--- config.mk ---
export PLATFORM = ihp-sg13g2
export DESIGN_NAME = enet_mac_rx_framer
export DESIGN_NICKNAME = d
export VERILOG_FILES = /design/src/rtl/enet_mac_rx_framer.sv
export SDC_FILE = /design/constraint.sdc
export NUM_CORES = 1
export LEC_CHECK = 0
export BUFFER_PORTS_ARGS = -buffer_cell sg13g2_buf_4
export CAP_MARGIN = 5
export CORE_ASPECT_RATIO = 0.7
export CORE_UTILIZATION = 55
export DETAILED_ROUTE_END_ITERATION = 8
export PLACE_DENSITY = 0.88
export SYNTH_ARGS = -nofsm -noshare
export SYNTH_HDL_FRONTEND = slang
export SYNTH_SLANG_ARGS = --single-unit
--- constraint.sdc ---
create_clock -name clk_i -period 1.55 [get_ports clk_i]
set_input_delay 0.3875 -clock clk_i [delete_from_list [all_inputs] [get_ports clk_i]]
set_output_delay 0.3875 -clock clk_i [all_outputs]
set_load 0.02 [all_outputs]
--- src/rtl/enet_mac_rx_framer.sv ---
// MII receive framer: strips preamble/SFD, packs bytes little-endian into 32-bit
// words, checks the 802.3 FCS and flags the last word with tlast/crc_valid.
module enet_mac_rx_framer #(
  parameter int MAX_WORDS = 512
) (
  input  logic        clk_i,
  input  logic        rst_i,
  input  logic        rx_ce_i,
  input  logic        rx_dv_i,
  input  logic        rx_er_i,
  input  logic [3:0]  rx_d_i,
  output logic        outport_tvalid_o,
  output logic [31:0] outport_tdata_o,
  output logic [3:0]  outport_tstrb_o,
  output logic        outport_tlast_o,
  output logic        outport_crc_valid_o
);

  localparam logic [31:0] POLY    = 32'hEDB88320;
  localparam logic [31:0] RESIDUE = 32'hDEBB20E3;
  localparam logic [9:0]  LAST_W  = 10'(MAX_WORDS - 1);

  typedef enum logic [1:0] {IDLE, PREAMBLE, DATA, DISCARD} state_e;

  state_e      state_q, state_d;
  logic [31:0] crc_q, crc_d;
  logic [31:0] word_q, word_d;
  logic [31:0] hold_q, hold_d;
  logic        hold_vld_q, hold_vld_d;
  logic [1:0]  lane_q, lane_d;
  logic        nib_hi_q, nib_hi_d;
  logic [3:0]  low_q, low_d;
  logic [9:0]  wcnt_q, wcnt_d;
  logic        err_q, err_d;
  logic        any_q, any_d;
  logic        tvalid_q, tvalid_d;
  logic [31:0] tdata_q, tdata_d;
  logic [3:0]  tstrb_q, tstrb_d;
  logic        tlast_q, tlast_d;
  logic        crcok_q, crcok_d;
  logic [7:0]  byte_v;
  logic        good_v;

  function automatic logic [31:0] crc_nib(input logic [31:0] c, input logic [3:0] d);
    logic [31:0] r;
    r = c;
    for (int i = 0; i < 4; i++)
      r = (r[0] ^ d[i]) ? ((r >> 1) ^ POLY) : (r >> 1);
    return r;
  endfunction

  always_comb begin
    state_d    = state_q;
    crc_d      = crc_q;
    word_d     = word_q;
    hold_d     = hold_q;
    hold_vld_d = hold_vld_q;
    lane_d     = lane_q;
    nib_hi_d   = nib_hi_q;
    low_d      = low_q;
    wcnt_d     = wcnt_q;
    err_d      = err_q;
    any_d      = any_q;
    tvalid_d   = 1'b0;
    tdata_d    = '0;
    tstrb_d    = '0;
    tlast_d    = 1'b0;
    crcok_d    = 1'b0;
    byte_v     = {rx_d_i, low_q};
    // An odd trailing nibble (nib_hi_q still set) always spoils the frame.
    good_v     = (crc_q == RESIDUE) && !err_q && !nib_hi_q && any_q;
    if (rx_ce_i) begin
      unique case (state_q)
        IDLE: if (rx_dv_i) state_d = (rx_d_i == 4'h5) ? PREAMBLE : DISCARD;
        PREAMBLE: begin
          if (!rx_dv_i)               state_d = IDLE;
          else if (rx_d_i == 4'hD) begin
            state_d    = DATA;
            crc_d      = '1;
            word_d     = '0;
            hold_vld_d = 1'b0;
            lane_d     = '0;
            nib_hi_d   = 1'b0;
            wcnt_d     = '0;
            err_d      = 1'b0;
            any_d      = 1'b0;
          end else if (rx_d_i != 4'h5) state_d = DISCARD;
        end
        DATA: begin
          if (rx_dv_i) begin
            crc_d = crc_nib(crc_q, rx_d_i);
            err_d = err_q | rx_er_i;
            if (!nib_hi_q) begin
              low_d    = rx_d_i;
              nib_hi_d = 1'b1;
            end else begin
              nib_hi_d = 1'b0;
              word_d[{lane_q, 3'b000} +: 8] = byte_v;
              if (lane_q == 2'd3) begin
                hold_d     = word_d;
                hold_vld_d = 1'b1;
                any_d      = 1'b1;
                word_d     = '0;
                lane_d     = '0;
              end else begin
                lane_d = lane_q + 2'd1;
              end
              // First byte of a new word proves the held word is not the last.
              if (lane_q == 2'd0 && hold_vld_q) begin
                tvalid_d   = 1'b1;
                tdata_d    = hold_q;
                tstrb_d    = 4'hF;
                hold_vld_d = 1'b0;
                wcnt_d     = wcnt_q + 10'd1;
                if (wcnt_q == LAST_W) begin
                  tlast_d = 1'b1;
                  state_d = DISCARD;
                end
              end
            end
          end else begin
            state_d = IDLE;
            if (lane_q != 2'd0) begin
              tvalid_d = 1'b1;
              tdata_d  = word_q;
              tstrb_d  = ~(4'hF << lane_q);
              tlast_d  = 1'b1;
              crcok_d  = good_v;
            end else if (hold_vld_q) begin
              tvalid_d = 1'b1;
              tdata_d  = hold_q;
              tstrb_d  = 4'hF;
              tlast_d  = 1'b1;
              crcok_d  = good_v;
            end
          end
        end
        DISCARD: if (!rx_dv_i) state_d = IDLE;
        default: state_d = IDLE;
      endcase
    end
  end

  always_ff @(posedge clk_i or negedge rst_i) begin
    if (!rst_i) begin
      state_q    <= IDLE;
      crc_q      <= '1;
      word_q     <= '0;
      hold_q     <= '0;
      hold_vld_q <= 1'b0;
      lane_q     <= '0;
      nib_hi_q   <= 1'b0;
      low_q      <= '0;
      wcnt_q     <= '0;
      err_q      <= 1'b0;
      any_q      <= 1'b0;
      tvalid_q   <= 1'b0;
      tdata_q    <= '0;
      tstrb_q    <= '0;
      tlast_q    <= 1'b0;
      crcok_q    <= 1'b0;
    end else begin
      state_q    <= state_d;
      crc_q      <= crc_d;
      word_q     <= word_d;
      hold_q     <= hold_d;
      hold_vld_q <= hold_vld_d;
      lane_q     <= lane_d;
      nib_hi_q   <= nib_hi_d;
      low_q      <= low_d;
      wcnt_q     <= wcnt_d;
      err_q      <= err_d;
      any_q      <= any_d;
      tvalid_q   <= tvalid_d;
      tdata_q    <= tdata_d;
      tstrb_q    <= tstrb_d;
      tlast_q    <= tlast_d;
      crcok_q    <= crcok_d;
    end
  end

  assign outport_tvalid_o    = tvalid_q;
  assign outport_tdata_o     = tdata_q;
  assign outport_tstrb_o     = tstrb_q;
  assign outport_tlast_o     = tlast_q;
  assign outport_crc_valid_o = crcok_q;

endmodule
After elaboration in Yosys (flattened, before gate mapping)
Cells that the tools add are included.

$mul: 0. $add $sub $neg: 3. $lt $le $gt $ge: 0. Divide/modulo/power cells: 0. Reductions and logical operators: 18. Equality and inequality tests: 22. Bitwise operators: 11. Muxes and demuxes: 85. Shift-type cells: 3.

Operators with widths (number): $mux 32 (19); $pmux 32 s2 (2); $not 13->14 (4); $mux 10 (5); $bwmux 32 (1); $eq 32x32->1 const B (1); $shift 8x7->32 const A (1); $shiftx 8x7->32 (1); $mux 2 (15); $mux 1 (29); $mux 4 (7); $reduce_and 7->1 (4); $pmux 10 s2 (1); $ne 2x2->1 const B (8); $ne 3x3->1 const B (4); $add 10x1->10 const B (1); $eq 10x9->1 const B (1); $reduce_and 5->1 (2); $pmux 1 s2 (4); $pmux 2 s4 (1); $neg 5->7 (1); $eq 2x2->1 const B (3); $reduce_and 6->1 (1); $eq 4x3->1 const B (1); other kinds (16) (25).

Memories kept: 0. Bits in read-only memories: 0. Input bits: 9. Word-level logic and storage cells: 158. Output and inout port bits: 39. Bits in writable memories: 0. Register bits after elaboration: 157. Latch bits: 0.

Depth between registers and ports, before layout
Depth in word-level cells: 10. Mapped depth: 9. Gate-level depth less buffers: 5.

Worst setup path after synthesis
No wires, ideal clock.

Path kind: input to register. From: input rx_d_i[3]. To: register crc_q[23]. Data required time: 1.424 ns. Setup slack: 0.105 ns. Arrival: 1.318 ns. Library setup time: 0.126 ns. Buffers on the path: 1. Cell stages on the path: 6. Cell sequence: buf_8 -> xnor2_1 -> xnor2_1 -> xnor2_1 -> xnor2_1 -> o21ai_1.

Longest elaborated chain between the ends: 4. Elaborated cells between the ends (all ways): 7. Those cells by class: 2 x eq/ne; 3 x mux; 1 x bitwise; 1 x reduce/logical.

Ends and longest elaborated chain: from (decl) (line 11) `input logic [3:0] rx_d_i,`; $xor 1x1->1 (line 48) `r = (r[0] ^ d[i]) ? ((r >> 1) ^ POLY) : (r >> 1);`; $mux 32 (line 48); $mux 32 (line 90) `if (rx_dv_i) begin`; $pmux 32 s2 (line 73) `unique case (state_q)`; to (signal assigned) (line 164) `crc_q <= crc_d;`; to (decl) (line 26) `logic [31:0] crc_q, crc_d;`.

Parallel ways exist; a longest one is shown, timed or not. The select of a mux whose other input is x is not followed. A chain may end at the register's enable or synchronous reset.

Worst setup path in the final report
From: register state_q[1]. To: register low_q[0].

Longest elaborated chain between the ends: 2.

Ends and longest elaborated chain: from (decl) (line 25) `state_e state_q, state_d;`; from (signal assigned) (line 163) `state_q <= state_d;`; $eq 2x2->1 (line 73); $reduce_and 4->1 (no line); to (signal assigned) (line 170) `low_q <= low_d;`; to (decl) (line 32) `logic [3:0] low_q, low_d;`.

No other way between the ends.

==> flow_metrics.tcl <==
set metrics [dict create \
    status "complete, but fails checks" \
    violations "fanout limit" \
    rows 32 \
    cts_setup_buffers 0 \
    max_slew_margin_pct 87.81 \
    crit_slowest_cell "nor2b_1" \
    crit_chain "nor2b_1 > buf_1 > nand2_2 > nor2_1 > buf_1 > nand2_1 > o21ai_1" \
    cp_slowest_stage_delay_ps 240 \
    peakVddDrop_mv 28.56 \
    leakage_uw 0.5466 \
    cts_tree "done" \
    ys.warnings.count 1 \
    clockBufferDepth 3 \
    setup_tns_ps 0 \
    crit_fanout 8 \
    synthDistinctLibCells 28 \
    n_tap_cell 0 \
    crit_type "flop to flop" \
    syn_inst 627 \
    min_path_type "input pin to flop" \
    dp_hpwl_um 15780 \
    period_needed_ps 1504 \
    finalMaxSlewViolations 0 \
    tightest_slew_ps 305.7 \
    drt.antenna.violating_nets 0 \
    grt_max_degree 17 \
    hold_slack_ps 209.5 \
    cap_violations 0 \
    diodes 0 \
    setup_slack_ps 46.25 \
    synth_flop_cell "dfrbpq_1" \
    startpoint_type "flop" \
    wl_um 22850 \
    powerDensity_nw_per_um2 960.9 \
    grt_use_total_pct 9.079 \
    dieWidth_um 212.8 \
    synth_nets 636 \
    wl_metal2_um 11860 \
    initial_core_util_pct 56.82 \
    fin_crit_sh_pct 97.02 \
    via_per_inst 6.631 \
    dp_slack_ps 55.42 \
    final_util_pct 68.77 \
    drt_pass1_iterations 4 \
    finClkSkew_ps 8.929 \
    setup_viol 0 \
    synth.yosys.seq_area_share_pct 62.79 \
    die-height_um 159.5 \
    drt_iter0_markers 310 \
    clk_pin_slew_worst_paths_ps 30 \
    critPathArrivalTime_ps 1730 \
    top_layer "Metal5" \
    wl_metal4_um 799 \
    final_layout_size_suffix_gt1_share_pct 14.42 \
    grt_pass1_wl_um 36220 \
    avgSynthCellArea_um2 19.41 \
    drc 0 \
    routabilityCongestion 0.4883 \
    synth.cell_area_um2 12170 \
    crit_required_ps 1770 \
    dieArea_um2 33940 \
    overflow 0 \
    dp.cells 717 \
    rsz0062_at_grt "false" \
    area_delta_synth_final_pct 21.03 \
    wl_metal3_um 10150 \
    cts_buffers 49 \
    dr_total_vias 5106 \
    grt_pass1_vias 5306 \
    crit_top_cell "buf_1" \
    crit_path_end_kind "flop" \
    finalHoldViolCount 0 \
    drv_fanout 1 \
    fin_nets 777 \
    fmax_mhz 665.0 \
    cts_htree_levels 5 \
    wl_per_cell_um 29.67 \
    clock_latency_ps 360 \
    ys_seq_elements 156 \
    cts_root_buf "buf_8" \
    cts.sinks 156 \
    instances_no_fill 770 \
    coreArea_um2 21420 \
    io_buffers 47 \
    antenna_found_initial 0 \
    boundaryPins 48 \
]
==> report_power, final <==
group	internal, µW	switching, µW
registers	6950	612
logic	932	1280
clock network	3060	1320
total	10900	3210
==> registers in the layout (all words and copies together) (netlist names) <==
register,count
lane_q,2
any_q,1
hold_vld_q,1
outport_tlast_o,1
word_q,32
wcnt_q,10
state_q,2
crc_q,32
outport_tvalid_o,1
outport_crc_valid_o,1
err_q,1
outport_tdata_o,32
hold_q,32
low_q,4
nib_hi_q,1
outport_tstrb_o,3
==> worst max-delay path: cells and delay by family (launching register included) <==
| kind | cells | cell delay [ps] |
|---|---|---|
| and+or+nand+nor | 4 | 650 |
| DFF | 1 | 220 |
| AOI/OAI and AO/OA | 1 | 70 |
| buffers and inverters | 2 | 440 |
==> cell usage after synthesis, types with 3 or more instances <==
library cell	instances	area, µm²
inv_1	64	348.4
xnor2_1	38	551.6
dfrbpq_1	156	7642
mux2_1	24	435.5
or2_1	3	27.22
nor2_1	21	152.4
a21oi_1	12	108.9
o21ai_1	61	553.4
nand3_1	9	81.65
buf_1	35	254.0
a22oi_1	53	575.0
nand2b_1	6	54.43
nand2_1	60	435.5
nor3_1	15	136.1
nor4_1	7	76.20
xor2_1	6	87.09
nand4_1	10	108.9
nand3b_1	5	63.50
buf_2	8	72.58
and2_1	10	90.72
a21o_1	15	190.5
and4_1	3	43.55
==> per-stage QoR <==
| stage | cell area (µm²) | power [µW] |
|---|---|---|
| floorplan | 12170 | 8856 |
| CTS | 14730 | 14130 |
| global placement | 13200 | 9510 |
| global route | 14730 | 14670 |
| finish | 14730 | 14160 |
| detailed placement | 13200 | 9668 |
==> cell families after synthesis <==
family                 synth area share (%)
AO/OA/AOI/OAI                         11.85
buffers and inverters                 5.740
flip-flops                            62.79
XOR/XNOR                              5.248
multiplexers                          3.578
AND/OR/NAND/NOR                       10.79
==> routing by layer <==
layer | up-vias | global-route usage [%]
Metal1 | 2538 | -
Metal2 | 2408 | 22.81
Metal3 | 158 | 14.35
Metal4 | 2 | 0
Metal5 | - | 0
==> layout by cell type, fill, tap and decap left out, types with 2 or more instances in the layout <==
cell	synthesis	layout
nand2_2	1	2
xnor2_1	38	38
dfrbpq_1	156	156
a21oi_1	12	12
buf_2	8	7
mux2_1	24	24
buf_16	0	16
nand2b_1	6	6
nor2_1	21	21
a21o_1	15	15
xor2_1	6	6
buf_1	35	75
a22oi_1	53	53
inv_1	64	68
nand2_1	60	59
nand3b_1	5	5
nand3_1	9	9
buf_4	0	50
nor4_1	7	7
or2_1	3	3
buf_8	1	35
and2_1	10	10
and4_1	3	3
nand4_1	10	10
o21ai_1	61	61
nor3_1	15	15
==> cell type report <==
class	count	area (µm²)
Fill cell	895	6692
Timing Repair Buffer	134	1381
Sequential cell	156	7642
Inverter	64	348.4
Multi-Input combinational cell	363	3836
Clock inverter	4	21.77
Clock buffer	49	1504
==> what timing repair did <==
action | in CTS | in global routing
endpoints found under the hold margin | 0 | 0
endpoints found under the setup margin | 0 | 4
hold buffers | 0 | 0
resized for setup | 0 | 1
==> path summary, 6_finish.rpt <==
check	cells after the start	slack, ps	end	from
max in group asynchronous	3	780	crc_q[6]	rst_i
min	3	210	low_q[2]	rx_d_i[2]
max reg2reg	7	50	low_q[0]	state_q[1]
min reg2reg	1	270	word_q[27]	word_q[27]
min in group asynchronous	1	240	hold_q[25]	rst_i
max	7	50	low_q[0]	state_q[1]
(Power assumes the default switching activity.)
